### src/rtl/ag32gbd_frame_sched_pkg.sv
// ag32gbd_frame_sched_pkg: shared FSM states, default sizes and buffer-base helper for the frame scheduler and BRAM ctrl.
package ag32gbd_frame_sched_pkg;
  typedef enum logic [1:0] {S_IDLE, S_WAIT_DONE, S_GAP, S_FULL} state_e;
  localparam int BLOCK_BYTES_DEF = 256;
  localparam int OFFSET_W_DEF = 8;
  function automatic logic [OFFSET_W_DEF:0] buf_base(input logic sel);
    return sel ? (OFFSET_W_DEF+1)'(BLOCK_BYTES_DEF) : '0;
  endfunction
endpackage

### src/rtl/ag32gbd_frame_sched_if.sv
// ag32gbd_frame_sched_if: pixel stream, BRAM write and reader handshake bundle; master = scheduler, slave = environment.
interface ag32gbd_frame_sched_if #(parameter int OFFSET_W = 8);
  logic [7:0] PixData;
  logic PixValid;
  logic PixReady;
  logic FrameStart;
  logic RequestWriteBuffer;
  logic [7:0] BufferWriteData;
  logic [OFFSET_W-1:0] BufferWriteOffset;
  logic BufferWriteDataDone;
  logic FlipBuffer;
  logic BlockReady;
  logic BlockConsumed;
  logic [7:0] BlockCount;
  logic SchedError;
  modport master (
    input PixData, PixValid, FrameStart, BufferWriteDataDone, BlockConsumed,
    output PixReady, RequestWriteBuffer, BufferWriteData, BufferWriteOffset, FlipBuffer, BlockReady, BlockCount, SchedError
  );
  modport slave (
    output PixData, PixValid, FrameStart, BufferWriteDataDone, BlockConsumed,
    input PixReady, RequestWriteBuffer, BufferWriteData, BufferWriteOffset, FlipBuffer, BlockReady, BlockCount, SchedError
  );
endinterface

### src/rtl/ag32gbd_frame_sched_wdt.sv
// ag32gbd_sched_wdt: Done-wait watchdog; clk_i/rst_ni, run_i counts (low reloads), expire_o on the LIMIT-th run cycle.
module ag32gbd_sched_wdt #(parameter int LIMIT = 15) (
  input  logic clk_i,
  input  logic rst_ni,
  input  logic run_i,
  output logic expire_o
);
  localparam int W = $clog2(LIMIT + 1);
  logic [W-1:0] cnt_q;
  always_ff @(posedge clk_i or negedge rst_ni) begin
    if (!rst_ni) cnt_q <= '0;
    else cnt_q <= run_i ? cnt_q + W'(1) : '0;
  end
  assign expire_o = run_i && cnt_q == W'(LIMIT - 1);
endmodule

### src/rtl/ag32gbd_frame_sched.sv
// ag32gbd_frame_sched: pixel byte stream to BufferWrite transactions with double-buffer flip; ports sys_clock, resetn (async low), bus (master); watchdog under AG32GBD_SCHED_WDT_EN.
module ag32gbd_frame_sched import ag32gbd_frame_sched_pkg::*; #(
  parameter int BLOCK_BYTES = BLOCK_BYTES_DEF,
  parameter int OFFSET_W = OFFSET_W_DEF
`ifdef AG32GBD_SCHED_WDT_EN
  , parameter int WDT_CYCLES = 15
`endif
) (
  input logic sys_clock,
  input logic resetn,
  ag32gbd_frame_sched_if.master bus
);
  state_e state_q, state_d;
  logic [7:0] data_q, data_d, count_q, count_d;
  logic [OFFSET_W-1:0] off_q, off_d;
  logic [OFFSET_W:0] off_inc;
  logic req_q, req_d, ready_q, ready_d, flip_q, flip_d, blk_q, blk_d, free_q, free_d, pend_q, pend_d;
  logic consume, free_now, expire;
  assign off_inc = {1'b0, off_q} + (OFFSET_W+1)'(1);
  // a consume pulse frees the reader buffer in time for a flip in the same cycle
  assign consume = bus.BlockConsumed && blk_q;
  assign free_now = free_q || consume;
`ifdef AG32GBD_SCHED_WDT_EN
  logic wdt_exp, err_q;
  ag32gbd_sched_wdt #(.LIMIT(WDT_CYCLES)) u_wdt (
    .clk_i(sys_clock), .rst_ni(resetn), .run_i(state_q == S_WAIT_DONE), .expire_o(wdt_exp)
  );
  assign expire = wdt_exp && !bus.BufferWriteDataDone;
  always_ff @(posedge sys_clock or negedge resetn) begin
    if (!resetn) err_q <= 1'b0;
    else err_q <= err_q || expire;
  end
  assign bus.SchedError = err_q;
`else
  assign expire = 1'b0;
  assign bus.SchedError = 1'b0;
`endif
  always_comb begin
    state_d = state_q;
    data_d = data_q;
    off_d = off_q;
    req_d = req_q;
    flip_d = flip_q;
    count_d = count_q;
    pend_d = pend_q;
    blk_d = consume ? 1'b0 : blk_q;
    free_d = free_now;
    case (state_q)
      S_IDLE: begin
        off_d = bus.FrameStart ? '0 : off_q;
        if (bus.PixValid && ready_q) begin
          data_d = bus.PixData;
          req_d = 1'b1;
          state_d = S_WAIT_DONE;
        end
      end
      S_WAIT_DONE: begin
        pend_d = pend_q || bus.FrameStart;
        if (bus.BufferWriteDataDone) begin
          req_d = 1'b0;
          pend_d = 1'b0;
          // a restart requested during the write discards the block even if this byte completed it
          off_d = (pend_q || bus.FrameStart) ? '0 : off_inc[OFFSET_W-1:0];
          state_d = (!pend_q && !bus.FrameStart && off_inc == (OFFSET_W+1)'(BLOCK_BYTES)) ? S_FULL : S_GAP;
        end else if (expire) begin
          req_d = 1'b0;
          pend_d = 1'b0;
          off_d = '0;
          state_d = S_GAP;
        end
      end
      S_GAP: begin
        off_d = bus.FrameStart ? '0 : off_q;
        state_d = S_IDLE;
      end
      S_FULL: begin
        if (free_now) begin
          flip_d = !flip_q;
          off_d = '0;
          blk_d = 1'b1;
          free_d = 1'b0;
          count_d = count_q + 8'd1;
          state_d = S_GAP;
        end
      end
      default: state_d = S_IDLE;
    endcase
    ready_d = state_d == S_IDLE;
  end
  always_ff @(posedge sys_clock or negedge resetn) begin
    if (!resetn) begin
      state_q <= S_IDLE;
      data_q <= '0;
      off_q <= '0;
      req_q <= 1'b0;
      ready_q <= 1'b0;
      flip_q <= 1'b0;
      blk_q <= 1'b0;
      free_q <= 1'b1;
      pend_q <= 1'b0;
      count_q <= '0;
    end else begin
      state_q <= state_d;
      data_q <= data_d;
      off_q <= off_d;
      req_q <= req_d;
      ready_q <= ready_d;
      flip_q <= flip_d;
      blk_q <= blk_d;
      free_q <= free_d;
      pend_q <= pend_d;
      count_q <= count_d;
    end
  end
  assign bus.PixReady = ready_q;
  assign bus.RequestWriteBuffer = req_q;
  assign bus.BufferWriteData = data_q;
  assign bus.BufferWriteOffset = off_q;
  assign bus.FlipBuffer = flip_q;
  assign bus.BlockReady = blk_q;
  assign bus.BlockCount = count_q;
endmodule

### src/flat_wrapper.sv
// flat-port wrapper written by rule: the top's interface ports become plain ports
module ag32gbd_frame_sched_flat import ag32gbd_frame_sched_pkg::*;
#(
  parameter int BLOCK_BYTES = BLOCK_BYTES_DEF,
  parameter int OFFSET_W = OFFSET_W_DEF

)
  (sys_clock, resetn, bus_PixData, bus_PixValid, bus_FrameStart, bus_BufferWriteDataDone, bus_BlockConsumed, bus_PixReady, bus_RequestWriteBuffer, bus_BufferWriteData, bus_BufferWriteOffset, bus_FlipBuffer, bus_BlockReady, bus_BlockCount, bus_SchedError);
  ag32gbd_frame_sched_if #(.OFFSET_W(OFFSET_W)) bus_i ();
  input logic sys_clock;
  input logic resetn;
  input wire logic [$bits(bus_i.PixData)-1:0] bus_PixData;
  input wire logic [$bits(bus_i.PixValid)-1:0] bus_PixValid;
  input wire logic [$bits(bus_i.FrameStart)-1:0] bus_FrameStart;
  input wire logic [$bits(bus_i.BufferWriteDataDone)-1:0] bus_BufferWriteDataDone;
  input wire logic [$bits(bus_i.BlockConsumed)-1:0] bus_BlockConsumed;
  output wire logic [$bits(bus_i.PixReady)-1:0] bus_PixReady;
  output wire logic [$bits(bus_i.RequestWriteBuffer)-1:0] bus_RequestWriteBuffer;
  output wire logic [$bits(bus_i.BufferWriteData)-1:0] bus_BufferWriteData;
  output wire logic [$bits(bus_i.BufferWriteOffset)-1:0] bus_BufferWriteOffset;
  output wire logic [$bits(bus_i.FlipBuffer)-1:0] bus_FlipBuffer;
  output wire logic [$bits(bus_i.BlockReady)-1:0] bus_BlockReady;
  output wire logic [$bits(bus_i.BlockCount)-1:0] bus_BlockCount;
  output wire logic [$bits(bus_i.SchedError)-1:0] bus_SchedError;
  assign bus_i.PixData = bus_PixData;
  assign bus_i.PixValid = bus_PixValid;
  assign bus_i.FrameStart = bus_FrameStart;
  assign bus_i.BufferWriteDataDone = bus_BufferWriteDataDone;
  assign bus_i.BlockConsumed = bus_BlockConsumed;
  assign bus_PixReady = bus_i.PixReady;
  assign bus_RequestWriteBuffer = bus_i.RequestWriteBuffer;
  assign bus_BufferWriteData = bus_i.BufferWriteData;
  assign bus_BufferWriteOffset = bus_i.BufferWriteOffset;
  assign bus_FlipBuffer = bus_i.FlipBuffer;
  assign bus_BlockReady = bus_i.BlockReady;
  assign bus_BlockCount = bus_i.BlockCount;
  assign bus_SchedError = bus_i.SchedError;
  ag32gbd_frame_sched #(.BLOCK_BYTES(BLOCK_BYTES), .OFFSET_W(OFFSET_W)) u_core (.sys_clock(sys_clock), .resetn(resetn), .bus(bus_i));
endmodule
### config.mk
export PLATFORM = ihp-sg13g2
export DESIGN_NAME = ag32gbd_frame_sched_flat
export DESIGN_NICKNAME = d
export VERILOG_FILES = /design/src/rtl/ag32gbd_frame_sched_pkg.sv /design/src/rtl/ag32gbd_frame_sched_if.sv /design/src/rtl/ag32gbd_frame_sched_wdt.sv /design/src/rtl/ag32gbd_frame_sched.sv /design/src/flat_wrapper.sv
export SDC_FILE = /design/constraint.sdc
export NUM_CORES = 1
export LEC_CHECK = 0
export ABC_AREA = 1
export ABC_CLOCK_PERIOD_IN_PS = 1100
export BUFFER_PORTS_ARGS = -buffer_cell sg13g2_buf_2
export CAP_MARGIN = 20
export CORE_MARGIN = 20
export CORE_UTILIZATION = 52
export CTS_CLUSTER_SIZE = 7
export DETAILED_ROUTE_END_ITERATION = 6
export PLACE_DENSITY = 0.8
export REMOVE_ABC_BUFFERS = 1
export SLEW_MARGIN = 15
export SYNTH_ARGS = -nofsm -noshare
export SYNTH_HDL_FRONTEND = slang
export SYNTH_HIERARCHICAL = 1
export SYNTH_SLANG_ARGS = --single-unit
export TNS_END_PERCENT = 1
### constraint.sdc
create_clock -name sys_clock -period 1.1 [get_ports sys_clock]
set_input_delay 0 -clock sys_clock [delete_from_list [all_inputs] [get_ports sys_clock]]
set_output_delay 0 -clock sys_clock [all_outputs]
set_load 0.005 [all_outputs]
== Yosys cells after proc, flatten, opt, wreduce, memory -nomap -nowiden ==
Cells that the tools add are included.

* Word-level logic and storage cells: 55
* Bits of input ports: 14
* Register bits: 32
* Output and inout bits: 29

* Multiplexer cells: 18
* Reduce and logical (&&, ||, !) cells: 17
* Equality and inequality tests: 8
* Add/subtract/negate cells: 2

{| class="wikitable"
|+ Operators with widths
! operator !! count
|-
| 8-bit 2-to-1 mux || 4
|-
| 8-bit one-hot mux with 3 select lines || 1
|-
| 8-bit by 1-bit adder with 9-bit output, second input constant || 1
|-
| 9-bit == test, second input constant || 1
|-
| 8-bit by 1-bit adder with 8-bit output, second input constant || 1
|-
| 1-bit 2-to-1 mux || 8
|-
| 2-bit one-hot mux with 4 select lines || 1
|-
| 2-bit 2-to-1 mux || 3
|-
| 2-bit by 1-bit != test with 1-bit output, second input constant || 3
|-
| 3-bit AND reduction || 2
|-
| 2-bit == test, second input constant || 2
|-
| 1-bit logical AND || 4
|-
| 2-bit logical NOT || 2
|-
| 2-bit AND reduction || 2
|-
| 1-bit logical NOT || 3
|-
| 2-bit by 1-bit == test with 1-bit output, second input constant || 1
|-
| 1-bit logical OR || 2
|-
| 2-bit != test, second input constant || 1
|-
| 1-bit one-hot mux with 2 select lines || 1
|-
| 2-bit nonzero test || 1
|-
| 2-bit OR reduction || 1
|}

== Logic depth before layout (Yosys ltp) ==
Gate-level depths: netlist of the first run.

* Depth after elaboration: 7
* Gate-level depth with buffers: 9
* Mapped depth without buffers: 8

== Least setup slack after synthesis of the first run ==
Ideal clock, no wire load.

* Path type: register to register
* Start point: register u_core.count_q[0] (netlist: u_core/bus.BlockCount[0])
* End point: register u_core.count_q[6] (netlist: u_core/bus.BlockCount[6])
* Path buffers: 0
* Arrival time: 0.685 ns
* Library setup time: 0.123 ns
* Stages on the path, launching flop included: 5
* Slack: 0.292 ns
* Data required time: 0.977 ns
* Period minus slack after synthesis: 0.808 ns
* Cells stage by stage: dfrbpq_1 -> nand2_1 -> nor3_2 -> nand3_1 -> xnor2_1

* Word-level cells in the longest chain between the ends: 1

{| class="wikitable"
|+ Ends and longest elaborated chain
! element !! RTL line !! text
|-
| from (decl) || ag32gbd_frame_sched.sv:14 || <nowiki>logic [7:0] data_q, data_d, count_q, count_d;</nowiki>
|-
| from (signal assigned) || ag32gbd_frame_sched.sv:112 || <nowiki>count_q <= count_d;</nowiki>
|-
| 8-bit by 1-bit adder with 8-bit output || ag32gbd_frame_sched.sv:82 || <nowiki>count_d = count_q + 8'd1;</nowiki>
|}

No other way between the ends.
A chain may end at the register's enable or synchronous reset.

== Worst setup path in the final report of the first run ==
* Start point: register u_core.state_q[1]
* End point: register u_core.req_q (netlist: u_core/bus.RequestWriteBuffer)

* Word-level cells in the longest chain between the ends: 3
* Elaborated cells between the ends (all ways): 7
* Those cells by class: eq/ne: 3; mux: 1; reduce/logical: 3

{| class="wikitable"
|+ Ends and longest elaborated chain
! element !! RTL line !! text
|-
| from (decl) || ag32gbd_frame_sched.sv:13 || <nowiki>state_e state_q, state_d;</nowiki>
|-
| from (signal assigned) || ag32gbd_frame_sched.sv:103 || <nowiki>state_q <= state_d;</nowiki>
|-
| 2-bit by 1-bit == test with 1-bit output or 2-bit logical NOT (tied branches) || ag32gbd_frame_sched.sv:48 || <nowiki>case (state_q)</nowiki>
|-
| 2-bit != test (no source line), or another cell as far along || - ||
|-
| 3-bit AND reduction (no source line) || - ||
|-
| to (signal assigned) || ag32gbd_frame_sched.sv:106 || <nowiki>req_q <= req_d;</nowiki>
|-
| to (decl) || ag32gbd_frame_sched.sv:17 || <nowiki>logic req_q, req_d, ready_q, ready_d, flip_q, flip_d, blk_q, blk_d, free_q, free_d, pend_q, pend_d;</nowiki>
|}

Parallel ways exist; a longest one is shown, timed or not.

==> run_summary.xml, run 1 <==
<?xml version="1.0" encoding="UTF-8"?>
<metrics>
  <group name="grt">
    <metric name="antenna_found_initial" unit="">0</metric>
    <metric name="largest_net_degree_at_the_start_of_global_routing" unit="">9</metric>
    <metric name="first_pass_grt_wire_length" unit="um">8010</metric>
    <metric name="first_global_vias" unit="">1243</metric>
    <metric name="groute.usage.overall" unit="">0.0605</metric>
    <metric name="grt.overflow.total" unit="">0</metric>
  </group>
  <group name="sta">
    <metric name="skew" unit="ns">0.00519</metric>
    <metric name="final-max-slew-violation-count" unit="">0</metric>
    <metric name="grt_setup_unrepaired" unit="">false</metric>
    <metric name="post-route-period-util" unit="">0.948</metric>
    <metric name="achievable_clock_frequency" unit="GHz">0.959</metric>
    <metric name="post-route-min-period" unit="ns">1.04</metric>
    <metric name="worst_tran_pin_value" unit="ns">0.234</metric>
    <metric name="setup_viol" unit="">0</metric>
    <metric name="slew-limit-headroom" unit="">0.907</metric>
    <metric name="setup_tns" unit="ns">0</metric>
    <metric name="fin_hold_ws" unit="ns">0.0325</metric>
    <metric name="max_fanout_violation_count" unit="">0</metric>
    <metric name="final_hold_violations" unit="">0</metric>
  </group>
  <group name="yosys">
    <metric name="synthDistinctLibCells" unit="">25</metric>
    <metric name="synthesis.area" unit="um2">2730</metric>
    <metric name="synth.top_cell.area_share" unit="">0.574</metric>
    <metric name="cells_after_synthesis" unit="">156</metric>
    <metric name="synth.top_cells.by_count" unit="">nand2_1, dfrbpq_1, inv_1, nand3_1</metric>
    <metric name="synth_comb_area_leader" unit="">simple AND/OR/NAND/NOR gates</metric>
    <metric name="yosys-top-cells-area" unit="">dfrbpq_1, nand2_1, mux2_1</metric>
    <metric name="yosys.cell_count.top_type" unit="">nand2_1</metric>
    <metric name="post_synth_xor_area_fraction" unit="">0.0425</metric>
    <metric name="synthMuxAreaShare" unit="">0.0532</metric>
    <metric name="post_synth_and_or_nand_nor_area_fraction" unit="">0.230</metric>
    <metric name="sequential_share_of_the_synthesized_area" unit="">0.574</metric>
    <metric name="syn_avg_cell_area" unit="um2">17.5</metric>
    <metric name="synth_flop_cell" unit="">dfrbpq_1</metric>
    <metric name="synth.ff_latch_count" unit="">32</metric>
    <metric name="post_synthesis_compound_gate_area_fraction" unit="">0.0445</metric>
    <metric name="yosysWarningCount" unit="">4</metric>
    <metric name="synth_top_cell_by_area" unit="">dfrbpq_1</metric>
  </group>
  <group name="power">
    <metric name="p_clk_frac" unit="">0.159</metric>
    <metric name="p_comb_frac" unit="">0.229</metric>
    <metric name="p_int" unit="mW">2.73</metric>
    <metric name="power.share.sequential" unit="">0.612</metric>
    <metric name="p_total" unit="mW">3.52</metric>
    <metric name="power.static_leakage" unit="nW">113</metric>
    <metric name="netSwitchingFraction" unit="">0.223</metric>
    <metric name="power.density" unit="nW/um2">1010</metric>
    <metric name="power_switching" unit="mW">0.784</metric>
    <metric name="peakVddDrop" unit="uV">5380</metric>
  </group>
  <group name="clocking">
    <metric name="cts.sink_count" unit="">32</metric>
    <metric name="clkLatencyLatePin" unit="ns">0.22</metric>
    <metric name="path_clk_slew" unit="ns">0.04</metric>
    <metric name="h_tree_level_count" unit="">3</metric>
    <metric name="cts_root_buf" unit="">buf_4</metric>
    <metric name="cts_inserted_buffers" unit="">9</metric>
    <metric name="cts_max_path_buffers" unit="">2</metric>
    <metric name="tritoncts" unit="">built</metric>
  </group>
  <group name="die">
    <metric name="tap-cell-count" unit="">0</metric>
    <metric name="io-pin-count" unit="">43</metric>
    <metric name="die_area" unit="um2">12600</metric>
    <metric name="core_ar" unit="um2">4900</metric>
    <metric name="initial_util" unit="">0.557</metric>
    <metric name="floorplan.die.width" unit="um">112</metric>
    <metric name="chipHeight" unit="um">112</metric>
    <metric name="num_rows" unit="">18</metric>
  </group>
  <group name="routing">
    <metric name="routed_wirelength" unit="um">5280</metric>
    <metric name="ant_nets" unit="">0</metric>
    <metric name="wl_per_cell" unit="um">23.6</metric>
    <metric name="routed_via_density" unit="">5.58</metric>
    <metric name="detail_route.iter0.violations" unit="">51</metric>
    <metric name="first_pass_iters" unit="">4</metric>
    <metric name="drc" unit="">0</metric>
    <metric name="wl_metal2" unit="um">2860</metric>
    <metric name="wl_metal4" unit="um">113</metric>
    <metric name="metal3RoutedLength" unit="um">2300</metric>
    <metric name="dr_total_vias" unit="">1250</metric>
  </group>
  <group name="worst_setup_path">
    <metric name="worst_path_largest_cell_delay" unit="ns">0.39</metric>
    <metric name="rr_startpoint" unit="">u_core/state_q[1]</metric>
    <metric name="cp.required" unit="ns">1.20</metric>
    <metric name="critical-path-slowest-cell" unit="">dlygate4sd3_1</metric>
    <metric name="rr_endpoint" unit="">u_core/bus.RequestWriteBuffer</metric>
    <metric name="path_buf_inv" unit="">2</metric>
    <metric name="criticalPathCategory" unit="">register to register</metric>
    <metric name="critPathArrivalTime" unit="ns">1.14</metric>
    <metric name="critPathMaxFanout" unit="">3</metric>
    <metric name="reg2reg_depth" unit="">4</metric>
    <metric name="critical-path-top-delay-family" unit="">buffers and inverters</metric>
    <metric name="critPathLaunch" unit="">u_core/state_q[1]</metric>
    <metric name="kind_of_start_point_of_the_critical_path" unit="">register</metric>
    <metric name="ff2ff_setup_slack" unit="ns">0.06</metric>
    <metric name="worstPathCellList" unit="">inv_2 &gt; nand4_1 &gt; a22oi_1 &gt; dlygate4sd3_1</metric>
    <metric name="worstSetupEndpointType" unit="">register</metric>
  </group>
  <group name="finish">
    <metric name="antenna_cells" unit="">0</metric>
    <metric name="stdcell_area" unit="um2">3470</metric>
    <metric name="area.growth.synth_to_final" unit="%">26.9</metric>
    <metric name="finish.net_count" unit="">240</metric>
    <metric name="post_route_cells_drive_above_1_share" unit="">0.295</metric>
    <metric name="finish.cell_count_without_fillers" unit="">224</metric>
  </group>
  <group name="job">
    <metric name="max-cap-violations" unit="">0</metric>
  </group>
  <group name="place">
    <metric name="finalWeightedCongestion" unit="">0.497</metric>
    <metric name="post-place-cells" unit="">200</metric>
    <metric name="port_buffers" unit="">41</metric>
    <metric name="placedInstanceArea" unit="um2">3120</metric>
    <metric name="post-dp-hpwl" unit="um">3910</metric>
  </group>
  <group name="status">
    <metric name="run_status" unit="">finished clean</metric>
  </group>
  <group name="hold_path">
    <metric name="path_type_of_the_worst_min_delay_path" unit="">input pin to asynchronous set/reset pin</metric>
  </group>
</metrics>
power by group through the flow:
| stage | sequential, mW | combinational [mW] | clock (mW) |
|---|---|---|---|
| 3_3_place_gp | 2.15 | 0.710 | 0 |
| 3_5_place_dp | 2.16 | 0.738 | 0 |
| 2_1_floorplan | 2.15 | 0.386 | 0 |
| 4_1_cts | 2.14 | 0.795 | 0.569 |
| 6_report | 2.15 | 0.806 | 0.560 |
| 5_1_grt | 2.17 | 0.889 | 0.612 |
metrics by stage:
stage / util / setup WS [ns]
global placement: 0.636 / 0.155
finish: 0.707 / 0.0577
global route: 0.707 / 0.0107
floorplan: - / 0.0991
detailed placement: 0.636 / 0.0964
CTS: 0.703 / 0.0506
cells by family (layout without fill, tap and decap cells):
| group | count (synthesis) | count (layout) |
|---|---|---|
| AOI/OAI and AO/OA | 13 | 13 |
| xor gates and xnor gates | 8 | 8 |
| buffers and inverters | 23 | 91 |
| DFF | 32 | 32 |
| muxes | 8 | 8 |
| other | 1 | 1 |
| and+or+nand+nor | 71 | 71 |
worst max path at each step:
stage,endpoint,slack (ns),depth (start not counted)
after floorplan,u_core/bus.BufferWriteData[0],0.1,3
after CTS,u_core/bus.RequestWriteBuffer,0.05,4
final,u_core/bus.RequestWriteBuffer,0.06,4
after global placement,u_core/bus.BufferWriteOffset[5],0.16,8
after global routing,u_core/bus.RequestWriteBuffer,0.01,4
after detailed placement,u_core/bus.BufferWriteOffset[4],0.1,8
cell usage in the layout (no fill, tap or decap), types with 7 or more instances in the layout:
master         instances
inv_1                 17
a21oi_1                8
dlygate4sd3_1         12
nor2_1                 7
buf_2                 41
buf_1                  9
dfrbpq_1              31
mux2_1                 8
nand3_1                9
nand2_1               34
buf_4                  9
layer usage:
layer | share of wire | vias to the layer above | track usage
Metal5 | 0 | - | 0
Metal3 | 0.44 | 18 | 0.0900
Metal1 | - | 660 | -
Metal4 | 0.021 | 0 | 0.00193
Metal2 | 0.54 | 572 | 0.159
registers in the layout, summed over array words and instances, names as in the netlist:
register,count
u_core/bus.BufferWriteData,8
u_core/bus.BlockReady,1
u_core/bus.FlipBuffer,1
u_core/free_q,1
u_core/state_q,2
u_core/bus.PixReady,1
u_core/bus.RequestWriteBuffer,1
u_core/pend_q,1
u_core/bus.BufferWriteOffset,8
u_core/bus.BlockCount,8
final cells by class:
| class | instances | area [um2] |
|---|---|---|
| tie cells | 1 | 7.26 |
| flip-flops and latches | 32 | 1570 |
| clock buffers | 9 | 131 |
| inverters | 20 | 114 |
| multi-input cells | 100 | 1010 |
| repair buffers | 62 | 633 |
| fillers | 228 | 1430 |
repair_timing:
action,in CTS,in global routing
setup buffers,0,3
setup endpoints to repair,0,3
gates resized for setup,0,1
hold endpoints to repair,11,0
hold buffers,12,0
No activity file was read; power rests on OpenSTA's default activity.
==> inputs of run 2 (changes only) <==
--- a/config.mk
+++ b/config.mk
@@ -7,8 +7,7 @@
 export LEC_CHECK = 0
 export ABC_AREA = 1
-export ABC_CLOCK_PERIOD_IN_PS = 1100
 export BUFFER_PORTS_ARGS = -buffer_cell sg13g2_buf_2
 export CAP_MARGIN = 20
-export CORE_MARGIN = 20
+export CORE_MARGIN = 18
 export CORE_UTILIZATION = 52
 export CTS_CLUSTER_SIZE = 7
==> constraint.sdc (replaced) <==
create_clock -name sys_clock -period 1.1 [get_ports sys_clock]
set_input_delay 0 -clock sys_clock [delete_from_list [all_inputs] [get_ports sys_clock]]
set_output_delay 0 -clock sys_clock [all_outputs]
set_load 0.05 [all_outputs]
==> run_summary.xml, run 2 (synthesis gave the netlist of run 1 again) <==
<?xml version="1.0" encoding="UTF-8"?>
<metrics>
  <group name="status">
    <metric name="run_status" unit="">finished clean</metric>
  </group>
  <group name="die">
    <metric name="tap-cell-count" unit="">0</metric>
    <metric name="num_rows" unit="">18</metric>
    <metric name="io-pin-count" unit="">43</metric>
    <metric name="die_area" unit="um2">11800</metric>
    <metric name="chipHeight" unit="um">108</metric>
    <metric name="floorplan.die.width" unit="um">108</metric>
    <metric name="core_ar" unit="um2">4900</metric>
    <metric name="initial_util" unit="">0.557</metric>
  </group>
  <group name="grt">
    <metric name="grt.overflow.total" unit="">0</metric>
    <metric name="largest_net_degree_at_the_start_of_global_routing" unit="">9</metric>
    <metric name="first_global_vias" unit="">1277</metric>
    <metric name="groute.usage.overall" unit="">0.0642</metric>
    <metric name="first_pass_grt_wire_length" unit="um">8340</metric>
    <metric name="antenna_found_initial" unit="">0</metric>
  </group>
  <group name="sta">
    <metric name="setup_viol" unit="">0</metric>
    <metric name="final.setup.worst_slack" unit="ns">0.0905</metric>
    <metric name="post-route-period-util" unit="">0.918</metric>
    <metric name="final-max-slew-violation-count" unit="">0</metric>
    <metric name="fin_hold_ws" unit="ns">0.00547</metric>
    <metric name="max_fanout_violation_count" unit="">0</metric>
    <metric name="post-route-min-period" unit="ns">1.01</metric>
    <metric name="skew" unit="ns">0.00406</metric>
    <metric name="final_hold_violations" unit="">0</metric>
    <metric name="achievable_clock_frequency" unit="GHz">0.991</metric>
    <metric name="slew-limit-headroom" unit="">0.912</metric>
    <metric name="worst_tran_pin_value" unit="ns">0.220</metric>
  </group>
  <group name="hold_path">
    <metric name="path_type_of_the_worst_min_delay_path" unit="">input pin to register</metric>
    <metric name="worst_hold_startpoint" unit="">bus_PixValid</metric>
  </group>
  <group name="worst_setup_path">
    <metric name="critPathMostFrequentCell" unit="">nand2_1</metric>
    <metric name="critPathLaunch" unit="">u_core/state_q[0]</metric>
    <metric name="path_buf_inv" unit="">3</metric>
    <metric name="worstPathCellList" unit="">nand2_2 &gt; nor2_2 &gt; inv_1 &gt; nand3_1 &gt; buf_4 &gt; buf_1 &gt; nand2_1 &gt; nand2_1</metric>
    <metric name="worst_path_largest_cell_delay" unit="ns">0.24</metric>
    <metric name="cp.required" unit="ns">1.20</metric>
    <metric name="critical-path-slowest-cell" unit="">dfrbpq_1</metric>
    <metric name="worstSetupEndpointType" unit="">register</metric>
    <metric name="critPathArrivalTime" unit="ns">1.11</metric>
    <metric name="kind_of_start_point_of_the_critical_path" unit="">register</metric>
    <metric name="rr_startpoint" unit="">u_core/state_q[0]</metric>
    <metric name="critical-path-top-delay-family" unit="">simple AND/OR/NAND/NOR gates</metric>
    <metric name="critPathMaxFanout" unit="">6</metric>
    <metric name="criticalPathCategory" unit="">register to register</metric>
  </group>
  <group name="clocking">
    <metric name="cts_root_buf" unit="">buf_4</metric>
    <metric name="cts_inserted_buffers" unit="">9</metric>
    <metric name="clkLatencyLatePin" unit="ns">0.22</metric>
    <metric name="cts.sink_count" unit="">32</metric>
    <metric name="tritoncts" unit="">built</metric>
    <metric name="cts_max_path_buffers" unit="">2</metric>
    <metric name="path_clk_slew" unit="ns">0.04</metric>
    <metric name="cts_repair_resize_count" unit="">0</metric>
    <metric name="h_tree_level_count" unit="">3</metric>
  </group>
  <group name="finish">
    <metric name="post-route-util" unit="">0.701</metric>
    <metric name="stdcell_area" unit="um2">3430</metric>
    <metric name="finish.net_count" unit="">237</metric>
    <metric name="area.growth.synth_to_final" unit="%">25.7</metric>
    <metric name="most_frequent_standard_cell_in_the_layout_excluding_fill_and_tap_cells" unit="">buf_2</metric>
    <metric name="mostFrequentLayoutCells" unit="">buf_2, nand2_1, dfrbpq_1</metric>
    <metric name="post_route_cells_drive_above_1_share" unit="">0.303</metric>
    <metric name="antenna_cells" unit="">0</metric>
  </group>
  <group name="routing">
    <metric name="dr_total_vias" unit="">1280</metric>
    <metric name="drc" unit="">0</metric>
    <metric name="first_pass_iters" unit="">4</metric>
    <metric name="wl_per_cell" unit="um">24.1</metric>
    <metric name="routed_wirelength" unit="um">5330</metric>
    <metric name="detail_route.iter0.violations" unit="">69</metric>
    <metric name="routed_via_density" unit="">5.79</metric>
    <metric name="ant_nets" unit="">0</metric>
  </group>
  <group name="place">
    <metric name="post-dp-hpwl" unit="um">3830</metric>
    <metric name="finalWeightedCongestion" unit="">0.556</metric>
    <metric name="dp_worst_setup_slack" unit="ns">0.0779</metric>
    <metric name="port_buffers" unit="">41</metric>
    <metric name="placedInstanceArea" unit="um2">3120</metric>
  </group>
  <group name="power">
    <metric name="p_total" unit="mW">3.93</metric>
    <metric name="power.static_leakage" unit="nW">113</metric>
    <metric name="power.density" unit="nW/um2">1150</metric>
    <metric name="peakVddDrop" unit="uV">7200</metric>
  </group>
  <group name="job">
    <metric name="max-cap-violations" unit="">0</metric>
  </group>
</metrics>
==> run 2: cell count changes in the layout (fill, tap and decap cells not counted), sizes merged <==
cell / previous run / this run
buf: 59 / 58
dlygate4sd3: 12 / 10
==> run 2: layout make-up <==
class	count	area, um2
Sequential cell	32	1570
Tie cell	1	7.26
Inverter	20	114
Clock buffer	9	131
Timing Repair Buffer	59	602
Fill cell	234	1470
Multi-Input combinational cell	100	1010
==> run 2: worst paths after layout <==
| kind | end | slack (ns) | cells past startpoint |
|---|---|---|---|
| min in group asynchronous | u_core/state_q[1] | 0.03 | 1 |
| worst max-delay path | u_core/bus.BufferWriteOffset[6] | 0.09 | 8 |
| worst min register to register | u_core/bus.FlipBuffer | 0.28 | 1 |
| worst min-delay path | u_core/bus.RequestWriteBuffer | 0.005 | 3 |
| max in group asynchronous | u_core/bus.BufferWriteData[7] | 0.78 | 2 |
| worst max register to register | u_core/bus.BufferWriteOffset[6] | 0.09 | 8 |
==> run 2: worst reg2reg max path: cells and delay by family (launching register included) <==
kind,cells,stage delay (ns)
buffers and inverters,3,0.30
DFF,1,0.24
and+or+nand+nor,5,0.35
==> run 2: routing by layer <==
metal	routed length, um	track usage	share of wire
Metal2	2850	0.167	0.53
Metal4	198	0.00282	0.037
Metal3	2280	0.0966	0.43
Metal5	4	0	0.00075
==> run 2: power breakdown <==
part	switching (mW)	internal, mW
sequential	0.144	2.01
combinational	0.811	0.415
clock	0.256	0.298
==> run 2: what timing repair did <==
action | CTS | global route
hold endpoints to repair | 11 | 0
endpoints found under the setup margin | 0 | 5
setup buffers | 0 | 1
hold buffers | 10 | 0
==> run 2: metrics by stage <==
step	setup TNS, ns	instances
final	0	221
after CTS	0	220
after global placement	0	201
after detailed placement	0	201
after global routing	-0.0805	221
after floorplan	-0.430	153
==> inputs of run 3 (changes only) <==
- ABC_AREA: 1 -> unset
- PLACE_DENSITY: 0.8 -> 0.81
- SETUP_SLACK_MARGIN: unset -> 0.3
==> run_summary.xml, run 3 <==
<?xml version="1.0" encoding="UTF-8"?>
<metrics>
  <group name="routing">
    <metric name="first_pass_iters" unit="">4</metric>
    <metric name="wl_metal4" unit="um">163</metric>
    <metric name="wl_metal2" unit="um">3050</metric>
    <metric name="ant_nets" unit="">0</metric>
    <metric name="metal3RoutedLength" unit="um">2100</metric>
    <metric name="dr_total_vias" unit="">1233</metric>
    <metric name="routed_wirelength" unit="um">5310</metric>
    <metric name="drc" unit="">0</metric>
    <metric name="detail_route.iter0.violations" unit="">97</metric>
    <metric name="routed.top_layer" unit="">Metal4</metric>
    <metric name="wl_per_cell" unit="um">26.2</metric>
    <metric name="routed_via_density" unit="">6.07</metric>
  </group>
  <group name="status">
    <metric name="run_status" unit="">finished clean</metric>
  </group>
  <group name="power">
    <metric name="power_switching" unit="mW">1.36</metric>
    <metric name="power.static_leakage" unit="nW">111</metric>
    <metric name="peakVddDrop" unit="uV">4410</metric>
    <metric name="p_int" unit="mW">2.90</metric>
    <metric name="p_total" unit="mW">4.26</metric>
    <metric name="p_comb_frac" unit="">0.329</metric>
    <metric name="power.share.sequential" unit="">0.541</metric>
    <metric name="power.density" unit="nW/um2">1240</metric>
    <metric name="netSwitchingFraction" unit="">0.319</metric>
    <metric name="p_clk_frac" unit="">0.130</metric>
  </group>
  <group name="clocking">
    <metric name="cts.sink_count" unit="">32</metric>
    <metric name="clkLatencyLatePin" unit="ns">0.22</metric>
    <metric name="cts_root_buf" unit="">buf_4</metric>
    <metric name="h_tree_level_count" unit="">3</metric>
    <metric name="cts_max_path_buffers" unit="">2</metric>
    <metric name="path_clk_slew" unit="ns">0.04</metric>
    <metric name="cts_inserted_buffers" unit="">9</metric>
    <metric name="tritoncts" unit="">built</metric>
  </group>
  <group name="worst_setup_path">
    <metric name="worstSetupEndpointType" unit="">register</metric>
    <metric name="kind_of_start_point_of_the_critical_path" unit="">register</metric>
    <metric name="rr_endpoint" unit="">u_core/bus.BufferWriteOffset[1]</metric>
    <metric name="critPathArrivalTime" unit="ns">1.03</metric>
    <metric name="reg2reg_depth" unit="">5</metric>
    <metric name="criticalPathCategory" unit="">register to register</metric>
    <metric name="rr_startpoint" unit="">u_core/state_q[1]</metric>
    <metric name="cp.required" unit="ns">1.18</metric>
    <metric name="critPathMaxFanout" unit="">7</metric>
    <metric name="ff2ff_setup_slack" unit="ns">0.15</metric>
  </group>
  <group name="finish">
    <metric name="stdcell_area" unit="um2">3430</metric>
    <metric name="post-route-util" unit="">0.714</metric>
    <metric name="finish.cell_count_without_fillers" unit="">203</metric>
    <metric name="mostFrequentLayoutCells" unit="">buf_2, dfrbpq_1, dlygate4sd3_1</metric>
    <metric name="post_route_cells_drive_above_1_share" unit="">0.325</metric>
    <metric name="fillerInstances" unit="">216</metric>
    <metric name="finish.net_count" unit="">219</metric>
    <metric name="most_frequent_standard_cell_in_the_layout_excluding_fill_and_tap_cells" unit="">buf_2</metric>
    <metric name="area.growth.synth_to_final" unit="%">29.7</metric>
    <metric name="antenna_cells" unit="">0</metric>
  </group>
  <group name="sta">
    <metric name="achievable_clock_frequency" unit="GHz">1.06</metric>
    <metric name="slew-limit-headroom" unit="">0.911</metric>
    <metric name="post-route-min-period" unit="ns">0.945</metric>
    <metric name="setup_tns" unit="ns">0</metric>
    <metric name="worst_tran_pin_value" unit="ns">0.222</metric>
    <metric name="final-max-slew-violation-count" unit="">0</metric>
    <metric name="skew" unit="ns">0.00435</metric>
    <metric name="setup_viol" unit="">0</metric>
    <metric name="grt_setup_unrepaired" unit="">true</metric>
    <metric name="final_hold_violations" unit="">0</metric>
    <metric name="max_fanout_violation_count" unit="">0</metric>
    <metric name="post-route-period-util" unit="">0.859</metric>
  </group>
  <group name="grt">
    <metric name="grt.overflow.total" unit="">0</metric>
    <metric name="first_pass_grt_wire_length" unit="um">8440</metric>
    <metric name="largest_net_degree_at_the_start_of_global_routing" unit="">9</metric>
    <metric name="first_global_vias" unit="">1263</metric>
    <metric name="groute.usage.overall" unit="">0.0712</metric>
    <metric name="antenna_found_initial" unit="">0</metric>
  </group>
  <group name="die">
    <metric name="floorplan.die.width" unit="um">107</metric>
    <metric name="chipHeight" unit="um">107</metric>
    <metric name="initial_util" unit="">0.550</metric>
    <metric name="die_area" unit="um2">11500</metric>
    <metric name="tap-cell-count" unit="">0</metric>
    <metric name="io-pin-count" unit="">43</metric>
    <metric name="num_rows" unit="">18</metric>
    <metric name="core_ar" unit="um2">4800</metric>
  </group>
  <group name="yosys">
    <metric name="syn_avg_cell_area" unit="um2">19.9</metric>
    <metric name="synthDistinctLibCells" unit="">28</metric>
    <metric name="synth_flop_cell" unit="">dfrbpq_1</metric>
    <metric name="synth.ff_latch_count" unit="">32</metric>
    <metric name="sequential_share_of_the_synthesized_area" unit="">0.593</metric>
    <metric name="synth_top_cell_by_area" unit="">dfrbpq_1</metric>
    <metric name="yosysWarningCount" unit="">4</metric>
    <metric name="synth.top_cells.by_count" unit="">dfrbpq_1, nand2_1, inv_1, nand3_1</metric>
    <metric name="cells_after_synthesis" unit="">133</metric>
    <metric name="synth.top_cell.area_share" unit="">0.593</metric>
    <metric name="yosys-top-cells-area" unit="">dfrbpq_1, mux2_1, a22oi_1</metric>
    <metric name="synthesis.area" unit="um2">2640</metric>
    <metric name="yosys.cell_count.top_type" unit="">dfrbpq_1</metric>
  </group>
  <group name="place">
    <metric name="placedInstanceArea" unit="um2">3010</metric>
    <metric name="post-place-cells" unit="">178</metric>
    <metric name="finalWeightedCongestion" unit="">0.491</metric>
    <metric name="port_buffers" unit="">41</metric>
    <metric name="post-dp-hpwl" unit="um">3780</metric>
  </group>
  <group name="hold_path">
    <metric name="path_type_of_the_worst_min_delay_path" unit="">input pin to asynchronous set/reset pin</metric>
  </group>
  <group name="job">
    <metric name="max-cap-violations" unit="">0</metric>
  </group>
</metrics>
==> run 3: cell count changes after synthesis, moves of 4 or more <==
cell     delta
nand2_1    -23
nor3_2      -4
nor2_1      -4
nor2_2      -4
a22oi_1     +6
inv_1       -7
==> run 3: logic make-up after synthesis <==
kind of cell,after synthesis,synth area share
flip-flops,32,0.593
multiplexers,8,0.0550
AO/OA/AOI/OAI,23,0.0878
AND/OR/NAND/NOR,46,0.168
XOR/XNOR,9,0.0495
other,1,0.00275
buffers and inverters,14,0.0440
==> run 3: worst max-delay path by stage <==
stage	startpoint	end	slack [ns]	cells past startpoint
after floorplan	u_core/bus.PixReady	u_core/bus.BufferWriteData[0]	-0.15	3
after global placement	u_core/state_q[1]	u_core/bus.BufferWriteOffset[4]	0.16	4
after detailed placement	u_core/state_q[1]	u_core/bus.BufferWriteOffset[1]	0.09	5
after CTS	u_core/state_q[1]	u_core/bus.BufferWriteOffset[4]	0.21	5
after global routing	u_core/state_q[1]	u_core/bus.BufferWriteOffset[4]	0.09	5
final	u_core/state_q[1]	u_core/bus.BufferWriteOffset[1]	0.15	5
==> run 3: stage by stage <==
| step | setup slack, ns | hold slack (ns) |
|---|---|---|
| after global placement | 0.160 | 0.172 |
| after CTS | 0.207 | 0.00912 |
| final | 0.155 | 0.0107 |
| after floorplan | -0.147 | 0.0718 |
| after detailed placement | 0.0922 | 0.174 |
| after global routing | 0.0931 | 0.00634 |
==> run 3: power by group through the flow <==
stage          Clock [mW]  Combinational, mW  Sequential [mW]
2_1_floorplan           0              0.385             2.80
3_3_place_gp            0               1.29             2.29
3_5_place_dp            0               1.31             2.31
4_1_cts             0.567               1.39             2.30
5_1_grt             0.616               1.49             2.34
6_report            0.556               1.40             2.31
==> run 3: worst max-delay path: stages, from the launching register on <==
cell      delay, ns
dfrbpq_2       0.20
nand2b_2       0.13
nor4_2         0.19
buf_8          0.13
nand2_1        0.05
a22oi_1        0.10
==> run 3: final cells by class <==
| cell class | instances | area (um2) | area share |
|---|---|---|---|
| sequential | 32 | 1570 | 0.459 |
| multi-input combinational | 86 | 971 | 0.283 |
| timing repair buffer | 65 | 691 | 0.202 |
| clock buffer | 9 | 131 | 0.0381 |
| inverter | 10 | 54.4 | 0.0159 |
| tie | 1 | 7.26 | 0.00212 |
==> run 3: layer usage <==
layer / vias up / GRT usage
Metal4: 0 / 0
Metal5: - / 0
Metal3: 43 / 0.0908
Metal2: 563 / 0.209
Metal1: 627 / -
==> run 3: repair_timing <==
action,in CTS,in global routing
pin swaps,3,1
resized for setup,9,0
setup endpoints to repair,28,28
endpoints found under the hold margin,11,0
hold buffers,11,0
setup buffers,5,0
